--- src/rtl/ap_hs_pkg.sv ---
// ap_hs_pkg: shared state encoding, command-type codes and default timeout for ap_ctrl_hs masters
package ap_hs_pkg;
  typedef enum logic [1:0] {IDLE, ISSUE, RESP} state_e;
  localparam logic RD = 1'b1;
  localparam logic WR = 1'b0;
  localparam int DEFAULT_TIMEOUT = 64;
endpackage

--- src/rtl/ap_hs_timer.sv ---
// ap_hs_timer: loadable down-counter; expired_o flags the last enabled cycle of the loaded span
module ap_hs_timer #(
  parameter int W = 16
) (
  input  logic         clk,
  input  logic         reset,
  input  logic         load_i,
  input  logic [W-1:0] load_val_i,
  input  logic         en_i,
  output logic         expired_o
);
  logic [W-1:0] cnt_q;
  always_ff @(posedge clk or posedge reset)
    if (reset) cnt_q <= '0;
    else if (load_i) cnt_q <= load_val_i;
    else if (en_i && cnt_q != '0) cnt_q <= cnt_q - W'(1);
  assign expired_o = en_i && cnt_q == W'(1);
endmodule

--- src/rtl/ap_hs_initiator.sv ---
// ap_hs_initiator: command/response channel master driving an ap_ctrl_hs responder with timeout guard
module ap_hs_initiator import ap_hs_pkg::*; #(
  parameter int ADDR_W         = 32,
  parameter int DATA_W         = 32,
  parameter int TIMEOUT_CYCLES = DEFAULT_TIMEOUT,
  parameter int CNT_W          = 16
) (
  input  logic              clk,
  input  logic              reset,
  input  logic              cmd_valid,
  output logic              cmd_ready,
  input  logic              cmd_rd_wr,
  input  logic [ADDR_W-1:0] cmd_addr,
  input  logic [DATA_W-1:0] cmd_wdata,
  output logic              rsp_valid,
  input  logic              rsp_ready,
  output logic [DATA_W-1:0] rsp_rdata,
  output logic              rsp_rd_wr,
  output logic              rsp_timeout,
  output logic              ap_start,
  output logic              rd_wr,
  output logic [ADDR_W-1:0] addr,
  output logic [DATA_W-1:0] wr_data,
  input  logic              ap_idle,
  input  logic              ap_ready,
  input  logic              ap_done,
  input  logic [DATA_W-1:0] ap_return,
  output logic [CNT_W-1:0]  txn_count,
  output logic [CNT_W-1:0]  tmo_count
);
  localparam int TW = TIMEOUT_CYCLES < 2 ? 1 : $clog2(TIMEOUT_CYCLES + 1);
  state_e              state_q;
  logic                ap_start_q, rd_wr_q, rsp_valid_q, rsp_rd_wr_q, rsp_timeout_q;
  logic [ADDR_W-1:0]   addr_q;
  logic [DATA_W-1:0]   wr_data_q, rsp_rdata_q;
  logic [CNT_W-1:0]    txn_q, tmo_q;
  logic                accept, expired;
  assign cmd_ready   = state_q == IDLE && ap_idle;
  assign accept      = cmd_valid && cmd_ready;
  assign ap_start    = ap_start_q;
  assign rd_wr       = rd_wr_q;
  assign addr        = addr_q;
  assign wr_data     = wr_data_q;
  assign rsp_valid   = rsp_valid_q;
  assign rsp_rdata   = rsp_rdata_q;
  assign rsp_rd_wr   = rsp_rd_wr_q;
  assign rsp_timeout = rsp_timeout_q;
  assign txn_count   = txn_q;
  assign tmo_count   = tmo_q;
  // a zero load never reaches the expiry value, so TIMEOUT_CYCLES=0 disables the guard
  ap_hs_timer #(.W(TW)) u_timer (
    .clk        (clk),
    .reset      (reset),
    .load_i     (accept),
    .load_val_i (TW'(TIMEOUT_CYCLES)),
    .en_i       (state_q == ISSUE),
    .expired_o  (expired)
  );
  always_ff @(posedge clk or posedge reset)
    if (reset) begin
      state_q       <= IDLE;
      ap_start_q    <= 1'b0;
      rd_wr_q       <= 1'b0;
      addr_q        <= '0;
      wr_data_q     <= '0;
      rsp_valid_q   <= 1'b0;
      rsp_rdata_q   <= '0;
      rsp_rd_wr_q   <= 1'b0;
      rsp_timeout_q <= 1'b0;
      txn_q         <= '0;
      tmo_q         <= '0;
    end else
      case (state_q)
        IDLE:
          if (accept) begin
            rd_wr_q    <= cmd_rd_wr;
            addr_q     <= cmd_addr;
            wr_data_q  <= cmd_wdata;
            ap_start_q <= 1'b1;
            state_q    <= ISSUE;
          end
        ISSUE: begin
          if (ap_ready) ap_start_q <= 1'b0;
          if (ap_done || expired) begin
            ap_start_q    <= 1'b0;
            rsp_valid_q   <= 1'b1;
            rsp_rd_wr_q   <= rd_wr_q;
            rsp_timeout_q <= !ap_done;
            rsp_rdata_q   <= (ap_done && rd_wr_q == RD) ? ap_return : '0;
            txn_q         <= txn_q + CNT_W'(ap_done && !(&txn_q));
            tmo_q         <= tmo_q + CNT_W'(!ap_done && !(&tmo_q));
            state_q       <= RESP;
          end
        end
        RESP:
          if (rsp_ready) begin
            rsp_valid_q <= 1'b0;
            state_q     <= IDLE;
          end
        default: state_q <= IDLE;
      endcase
endmodule

--- config.mk ---
export PLATFORM = asap7
export DESIGN_NAME = ap_hs_initiator
export DESIGN_NICKNAME = d
export VERILOG_FILES = /design/src/rtl/ap_hs_pkg.sv /design/src/rtl/ap_hs_timer.sv /design/src/rtl/ap_hs_initiator.sv
export SDC_FILE = /design/constraint.sdc
export NUM_CORES = 1
export LEC_CHECK = 0
export BUFFER_PORTS_ARGS = -buffer_cell BUFx2_ASAP7_75t_R
export CORE_UTILIZATION = 35
export CORNER = BC
export DETAILED_ROUTE_END_ITERATION = 7
export GPL_ROUTABILITY_DRIVEN = 1
export HOLD_SLACK_MARGIN = 6.0
export PLACE_DENSITY_LB_ADDON = 0.08
export SLEW_MARGIN = 25
export SYNTH_ARGS = -nofsm -noshare
export SYNTH_HDL_FRONTEND = slang
export SYNTH_SLANG_ARGS = --single-unit
--- constraint.sdc ---
# times in ps, capacitances in fF
create_clock -name clk -period 620 [get_ports clk]
set_clock_uncertainty 20 [all_clocks]
set_input_delay 93 -clock clk [delete_from_list [all_inputs] [get_ports clk]]
set_output_delay 93 -clock clk [all_outputs]
set_load 5 [all_outputs]
==> impl_metrics.csv, run 1 <==
group,metric,value,unit
clock_network,worstSkewPairLatency,62,ps
clock_network,clkTransAtPathRegs,15,ps
synthesis,synth_cell_type_count,29,
clock_network,cts_tree,"done",
worst_setup_path,endpoint_kind,"flip-flop",
route,vias,7337,
pwr,peakVddDrop,5.58,mV
route,avgRoutedWirePerCell,2.02,µm
sta,tightest_slew,230,ps
synthesis,synth_warnings,1,
route,postRouteAntennaNets,0,
clock_network,cts.htree.levels,4,
worst_setup_path,crit_start,"state_q[1]$_DFFE_PP0P_",
route,wl_m3,1010,µm
placement,place_area,123,µm²
worst_setup_path,startpoint_type,"flip-flop",
cells_and_area,most-common-layout-cells,"BUFx2, INVx1, DFFASRHQNx1, TIEHIx1, AO21x1",
die,die_width,18.8,µm
global_routing,grt_pass1_wl,3610,µm
route,drt_pass1_iterations,4,
die,die_area,352,µm²
cells_and_area,final_cell_area,128,µm²
cells_and_area,antennaDiodeCount,0,
worst_setup_path,cp_max_fo,69,
sta,slew_headroom,0.283,
clock_network,cts_buffers,17,
die,die_y,18.8,µm
placement,dp_hpwl,1650,µm
cells_and_area,fin_cells,1160,
clock_network,cts_buffer_depth,2,
sta,drv_slew,0,
sta,fin_setup_tns,0,ps
cells_and_area,fin_nets,1129,
placement,dp.cells,1128,
clock_network,clock-sinks,142,
sta,max_clock_freq,2600,MHz
synthesis,synth.ff_latch_count,142,
sta,rsz0062_at_grt,"false",
die,io-pin-count,238,
route,vias_per_cell,6.33,
clock_network,cts_setup_buffers,0,
placement,port_buffers,237,
sta,layout_setup_ws,235,ps
global_routing,grt-ovfl-total,0,
worst_setup_path,r2r_end,"u_timer.cnt_q[0]$_DFFE_PP0P_",
global_routing,grtUsageTotal,0.0816,
die,core_area,275,µm²
worst_setup_path,worst-endpoint-required,657,ps
synthesis,syn_area_per_cell,0.148,µm²
cells_and_area,drive_gt1_frac,0.355,
die,start_util,0.358,
placement,gp_congestion,0.543,
placement,dpl_worst_slack,223,ps
synthesis,syn_area,98.3,µm²
synthesis,syn_inst,663,
route,m2_length,891,µm
worst_setup_path,cp.arrival,422,ps
synthesis,yosysSeqAreaShare,0.548,
worst_setup_path,worstSetupPathType,"reg -> reg",
global_routing,grt_start_max_net_pins,70,
pwr,power.leakage,60.3,nW
cells_and_area,fill_cells,1558,
worst_setup_path,r2r_start,"state_q[1]$_DFFE_PP0P_",
min_path,hold_class,"in -> async",
route,wirelength,2340,µm
clock_network,cts_hold_buf,0,
pwr,power_density,15100,mW/mm²
route,remaining_drc_errors,0,
worst_setup_path,ff2ff_setup_slack,235,ps
clock_network,cts_root_buf,"BUFx4",
clock_network,post_cts_resized,0,
worst_setup_path,reg2regPathDepth,4,
global_routing,first_global_vias,6943,
sta,period_share,0.621,
sta,finalSetupViolations,0,
route,m4WireLength,274,µm
sta,hold_viol,0,
die,rows,61,
cells_and_area,final_common_cell,"BUFx2",
sta,hold-worst-slack,18.7,ps
route,drt_iter0_drc,208,
cells_and_area,area_delta_synth_final,30.1,%
outcome,outcome,"completed",
job,maxCapViolations,0,
sta,min_period,385,ps
-- how the worst max path moves through the flow --
| stage | end |
|---|---|
| 2_1_floorplan | addr[0]$_DFFE_PP0P_ |
| 3_3_place_gp | u_timer.cnt_q[0]$_DFFE_PP0P_ |
| 3_5_place_dp | u_timer.cnt_q[0]$_DFFE_PP0P_ |
| 4_1_cts | cmd_ready |
| 5_1_grt | u_timer.cnt_q[0]$_DFFE_PP0P_ |
| 6_report | u_timer.cnt_q[0]$_DFFE_PP0P_ |
-- Yosys cell counts --
cell / number / share of area
AND3x1: 15 / 0.013
OAI21x1: 5 / 0.0059
AO32x1: 1 / 0.0012
XNOR2x2: 12 / 0.020
AND5x1: 12 / 0.014
DFFASRHQNx1: 142 / 0.55
NAND2x1: 7 / 0.0062
OR3x1: 10 / 0.0089
XNOR2x1: 17 / 0.030
AO21x1: 100 / 0.089
AOI21x1: 5 / 0.0059
OR5x1: 8 / 0.0095
NOR3x1: 2 / 0.0033
NOR2x1: 11 / 0.0098
NAND3x1: 1 / 0.0016
INVx1: 146 / 0.065
BUFx6f: 3 / 0.0045
BUFx3: 4 / 0.0036
OR4x1: 9 / 0.0093
TIEHIx1: 1 / 0.00045
OA211x2: 1 / 0.0012
OR4x2: 2 / 0.0024
AND2x2: 4 / 0.0036
AO31x2: 1 / 0.0024
OR2x2: 3 / 0.0027
OA21x2: 68 / 0.071
BUFx2: 33 / 0.024
AND4x1: 39 / 0.040
AND5x2: 1 / 0.0030
-- critical path: stages (launching register included) --
cell	delay [ps]
DFFASRHQNx1	59
AND3x2	28
BUFx3	45
NAND2x2	94
OA211x2	73
-- state kept, by name, summed over array words and instances (netlist names), 2 cells and up --
register,flops
u_timer.cnt_q,7
txn_count,16
tmo_count,16
wr_data,32
rsp_rdata,32
addr,32
state_q,2
-- metrics by stage --
step	util	power, mW
2_1_floorplan	-	1.39
3_3_place_gp	0.446	1.61
3_5_place_dp	0.448	1.62
4_1_cts	0.465	1.94
5_1_grt	0.465	2.00
6_report	0.465	1.93
-- metal layers --
layer  vias to the layer above  global-route usage  share of wire
M2                        4033               0.179           0.38
M3                         398               0.143           0.43
M1                        2749                   -              -
M7                           -                   0              0
M4                         157              0.0474           0.12
M6                           0                   0              0
M5                           0              0.0383          0.070
-- cells by family after synthesis --
kind of cell,after synthesis,share of synthesized area
and+or+nand+nor,124,0.128
other,1,0.000445
xor gates and xnor gates,29,0.0498
buffers and inverters,186,0.0975
DFF,142,0.548
AOI/OAI and AO/OA,181,0.176
-- power breakdown --
group          internal [mW]  switching (mW)  leakage [nW]
clock                  0.176           0.150          4.25
combinational          0.390           0.553          39.1
sequential             0.568          0.0903          17.0
total                   1.13           0.794          60.3
-- area by class of cell --
type / count / area (µm²) / share of cell area
sequential: 142 / 53.8 / 0.421
multi-input combinational: 334 / 34.9 / 0.273
timing repair buffer: 242 / 18.2 / 0.143
inverter: 146 / 6.42 / 0.0502
tie: 142 / 6.21 / 0.0486
clock buffer: 20 / 3.69 / 0.0288
tap: 122 / 3.56 / 0.0278
clock inverter: 12 / 1.06 / 0.00832
Power figures use the tool's default switching activity.
==> run 2, diff against run 1 <==
Clock period 620 ps to 400 ps, I/O delays scaled along.
==> run 2 against run 1 <==
Clock power up 55%. Sequential share of layout area decreased by 3.6 points. Final area increased by 9.2%. Clock-buffer cell count fell by 1. Critical path type is now reg -> out. Largest power group unchanged.
==> impl_metrics.csv, run 2 (synthesis gave the netlist of run 1 again) <==
group,metric,value,unit
cells_and_area,fin_cells,1326,
route,drt_iter0_drc,167,
cells_and_area,drive_gt1_frac,0.444,
placement,place_area,123,µm²
die,io-pin-count,238,
sta,rsz0062_at_grt,"false",
pwr,power.share.clock,0.167,
worst_setup_path,worst-endpoint-required,320,ps
worst_setup_path,cp.arrival,202,ps
global_routing,grt-ovfl-total,0,
placement,dp.cells,1131,
min_path,hold_class,"in -> reg",
sta,max_clock_freq,3540,MHz
clock_network,post_cts_resized,0,
cells_and_area,fin_nets,1296,
worst_setup_path,worstSetupPathType,"reg -> out",
job,maxCapViolations,0,
pwr,power.leakage,67.4,nW
worst_setup_path,slowest_delay,58,ps
worst_setup_path,crit_path_top_delay_cell,"DFFASRHQNx1",
placement,port_buffers,237,
clock_network,worstSkewPairLatency,62,ps
die,die_area,352,µm²
worst_setup_path,path_buf_inv,1,
pwr,power_density,21700,mW/mm²
outcome,outcome,"completed",
cells_and_area,area_delta_synth_final,42.2,%
die,die_y,18.8,µm
die,rows,61,
pwr,netSwitchingPower,1.25,mW
worst_setup_path,crit_family,"flip-flops",
clock_network,clock-sinks,142,
die,start_util,0.358,
clock_network,cts_setup_buffers,0,
global_routing,grt_start_max_net_pins,68,
sta,period_share,0.706,
clock_network,cts_root_buf,"BUFx4",
worst_setup_path,crit_chain,"AND3x2, BUFx2",
clock_network,clkTransAtPathRegs,11,ps
clock_network,cts_buffers,17,
route,vias_per_cell,6.16,
cells_and_area,antennaDiodeCount,0,
route,remaining_drc_errors,0,
cells_and_area,most-common-layout-cells,"BUFx2, INVx1, DFFASRHQNx1, TIEHIx1, AO21x1",
clock_network,cts_buffer_depth,2,
placement,gp_congestion,0.538,
die,core_area,275,µm²
route,vias,8170,
cells_and_area,final_cell_area,140,µm²
clock_network,cts_tree,"done",
sta,hold_viol,0,
sta,hold-worst-slack,8.29,ps
route,drt_pass1_iterations,2,
worst_setup_path,startpoint_type,"flip-flop",
sta,drv_slew,0,
die,die_width,18.8,µm
pwr,combPwrFrac,0.496,
sta,tightest_slew,154,ps
sta,finalSetupViolations,0,
clock_network,cts.htree.levels,4,
worst_setup_path,endpoint_kind,"primary output",
pwr,intPower,1.79,mW
route,postRouteAntennaNets,0,
sta,slew_headroom,0.520,
global_routing,grt_pass1_wl,3900,µm
worst_setup_path,cp_max_fo,14,
sta,min_period,282,ps
sta,fin_setup_tns,0,ps
route,wirelength,2460,µm
pwr,switching_share,0.411,
cells_and_area,final_common_cell,"BUFx2",
global_routing,grtUsageTotal,0.0857,
global_routing,first_global_vias,8028,
placement,dp_hpwl,1690,µm
pwr,seqPwrFrac,0.338,
pwr,p_total,3.03,mW
route,avgRoutedWirePerCell,1.86,µm
pwr,peakVddDrop,7.24,mV
-- run 2: path summary, 6_finish.rpt --
check                                       start                       end  slack [ps]  depth (start not counted)
hold / removal                           ap_ready      ap_start$_DFFE_PP0P_           8                          4
max in group asynchronous                   reset  txn_count[7]$_DFFE_PP0P_         264                          3
hold reg to reg             rsp_rd_wr$_DFFE_PP0P_     rsp_rd_wr$_DFFE_PP0P_          21                          1
setup reg to reg           state_q[1]$_DFFE_PP0P_       addr[9]$_DFFE_PP0P_         144                          4
min in group asynchronous                   reset      addr[23]$_DFFE_PP0P_          10                          2
setup / recovery           state_q[1]$_DFFE_PP0P_                 cmd_ready         118                          2
-- run 2: per-stage QoR --
stage | setup WS [ps] | utilization
after floorplan | 54.7 | -
after global placement | 127 | 0.448
after detailed placement | 125 | 0.448
after CTS | 117 | 0.508
after global routing | 110 | 0.508
final | 118 | 0.508
-- run 2: worst register-to-register path, delay by kind of cell (launching register included) --
kind / cells / stage delay (ps)
AO/OA/AOI/OAI: 2 / 53
flip-flops: 1 / 58
buffers and inverters: 1 / 62
AND/OR/NAND/NOR: 1 / 48
-- run 2: final cells by class --
cell class              count  area, µm²
clock buffers              19       3.67
clock inverters            12       1.04
fillers                  1548        135
inverters                 146       6.42
multi-input cells         334       34.9
flip-flops and latches    142       53.8
well taps                 122       3.56
tie cells                 142       6.21
repair buffers            409       30.1
-- run 2: power groups by stage --
stage	Clock [mW]	Combinational (mW)	Sequential [mW]
after detailed placement	0	1.47	1.04
after CTS	0.513	1.51	1.03
after floorplan	0	1.13	1.02
after global routing	0.529	1.57	1.04
after global placement	0	1.47	1.03
final	0.505	1.50	1.02
-- run 2: per-layer routing --
layer | routed length [µm] | GRT usage | vias to the layer above
M1 | - | - | 3080
M4 | 267 | 0.0416 | 143
M3 | 1140 | 0.166 | 478
M2 | 929 | 0.189 | 4469
M5 | 126 | 0.0270 | 0
M7 | 0 | 0 | -
M6 | 0 | 0 | 0
-- run 2: repair_timing --
item / 4_1_cts / 5_1_grt
hold endpoints to repair: 100 / 0
hold buffers: 164 / 0
setup endpoints to repair: 0 / 0
==> run 3, diff against run 2 <==
Clock period 400 ps to 260 ps, I/O delays scaled along.
==> run 3 against run 2 <==
Final area rose by 12%. Sequential share of layout area fell by 4.2 points. Routed wire length grew 7.1%. Highest routed layer unchanged.
==> impl_metrics.csv, run 3 (synthesis gave the netlist of run 1 again) <==
group,metric,value,unit
outcome,outcome,"completed",
global_routing,grt-ovfl-total,0,
pwr,peakVddDrop,14.0,mV
worst_setup_path,cp_max_fo,37,
sta,hold-worst-slack,9.27,ps
die,die_area,352,µm²
cells_and_area,drive_gt1_frac,0.531,
worst_setup_path,cp.arrival,273,ps
route,m4WireLength,298,µm
clock_network,cts_setup_buffers,0,
job,maxCapViolations,0,
cells_and_area,antennaDiodeCount,0,
sta,slew_headroom,0.684,
route,avgRoutedWirePerCell,1.71,µm
placement,dp_hpwl,1740,µm
sta,finalSetupViolations,0,
cells_and_area,area_delta_synth_final,59.5,%
route,m2_length,945,µm
worst_setup_path,startpoint_type,"flip-flop",
route,wirelength,2640,µm
cells_and_area,most-common-layout-cells,"BUFx2, INVx1, DFFASRHQNx1, TIEHIx1, AO21x1",
worst_setup_path,worstSetupPathType,"reg -> reg",
worst_setup_path,endpoint_kind,"flip-flop",
cells_and_area,final_common_cell,"BUFx2",
die,start_util,0.358,
route,vias,9029,
pwr,power.leakage,79.7,nW
route,wl_m3,1270,µm
route,remaining_drc_errors,0,
clock_network,worstSkewPairLatency,63,ps
route,drt_pass1_iterations,4,
placement,port_buffers,237,
sta,drv_slew,0,
placement,place_area,124,µm²
worst_setup_path,worst-endpoint-required,288,ps
sta,fin_setup_tns,0,ps
clock_network,cts_buffer_depth,2,
route,postRouteAntennaNets,0,
die,die_y,18.8,µm
sta,min_period,245,ps
route,vias_per_cell,5.84,
sta,hold_viol,0,
global_routing,first_global_vias,8206,
clock_network,cts.htree.levels,4,
route,drt_iter0_drc,143,
sta,rsz0062_at_grt,"false",
clock_network,clkTransAtPathRegs,12,ps
clock_network,clock-sinks,142,
die,io-pin-count,238,
cells_and_area,final_cell_area,157,µm²
clock_network,cts_tree,"done",
clock_network,cts_root_buf,"BUFx4",
sta,max_clock_freq,4080,MHz
pwr,p_total,5.00,mW
global_routing,grt_pass1_wl,3930,µm
sta,tightest_slew,101,ps
placement,gp_congestion,0.534,
clock_network,cts_buffers,17,
die,die_width,18.8,µm
min_path,hold_class,"in -> async",
global_routing,grtUsageTotal,0.0875,
cells_and_area,fin_nets,1516,
pwr,power_density,31900,mW/mm²
die,core_area,275,µm²
sta,period_share,0.943,
die,rows,61,
global_routing,grt_start_max_net_pins,68,
==> run 3: cell count changes in the layout (fill, tap and decap cells not counted) <==
cell | previous run | this run
INVx3 | 7 | 2
BUFx6f | 3 | 8
BUFx2 | 402 | 610
BUFx12 | 1 | 3
AND3x4 | 0 | 1
BUFx3 | 5 | 13
INVx4 | 1 | 4
AND3x2 | 1 | 0
==> run 3: area by class of cell <==
class / count / area (µm²)
well taps: 122 / 3.56
multi-input cells: 334 / 35.0
flip-flops and latches: 142 / 53.8
fillers: 1495 / 118
repair buffers: 629 / 46.6
clock buffers: 22 / 4.21
inverters: 146 / 6.42
clock inverters: 10 / 0.933
tie cells: 142 / 6.21
==> run 3: worst paths after layout <==
path                                   startpoint                         to  slack (ps)  depth (start not counted)
setup / recovery           state_q[0]$_DFFE_PP0P_  rsp_rdata[30]$_DFFE_PP0P_          15                          6
hold / removal                              reset       ap_start$_DFFE_PP0P_           9                          5
setup reg to reg           state_q[0]$_DFFE_PP0P_  rsp_rdata[30]$_DFFE_PP0P_          15                          6
hold reg to reg             rsp_rd_wr$_DFFE_PP0P_      rsp_rd_wr$_DFFE_PP0P_          20                          1
max in group asynchronous                   reset   rsp_rdata[0]$_DFFE_PP0P_         143                          6
min in group clk                        rsp_ready      rsp_valid$_DFFE_PP0P_          10                          5
==> run 3: per-layer routing <==
layer  vias to the layer above  part of all wire  GRT usage
M7                           -                 0          0
M6                           0                 0          0
M5                           0             0.047     0.0292
M4                         141              0.11     0.0481
M3                         533              0.48      0.172
M2                        4835              0.36      0.183
M1                        3520                 -          -
==> run 3: power breakdown <==
| part | internal, mW | switching, mW |
|---|---|---|
| logic | 1.18 | 1.43 |
| clock network | 0.475 | 0.360 |
| registers | 1.36 | 0.201 |
| total | 3.01 | 1.99 |
==> run 3: timing repair <==
action,in CTS,in global routing
endpoints found under the hold margin,148,118
resized for setup,1,1
hold buffers,237,134
setup endpoints to repair,1,1
pin swaps,0,0
==> run 3: through the flow <==
| stage | utilization | setup slack [ps] | std cells |
|---|---|---|---|
| 5_1_grt | 0.571 | 7.09 | 1547 |
| 4_1_cts | 0.535 | 4.20 | 1413 |
| 2_1_floorplan | - | 46.9 | 804 |
| 3_3_place_gp | 0.453 | 34.9 | 1144 |
| 3_5_place_dp | 0.453 | 35.0 | 1144 |
| 6_report | 0.571 | 14.9 | 1547 |
==> run 3: worst max-delay path, cell delays in order, from the launching register on <==
cell and delay [ps]:
DFFASRHQNx1 57, INVx1 26, AND2x2 28, BUFx3 38, AND4x1 26, BUFx2 13
AO21x1 11
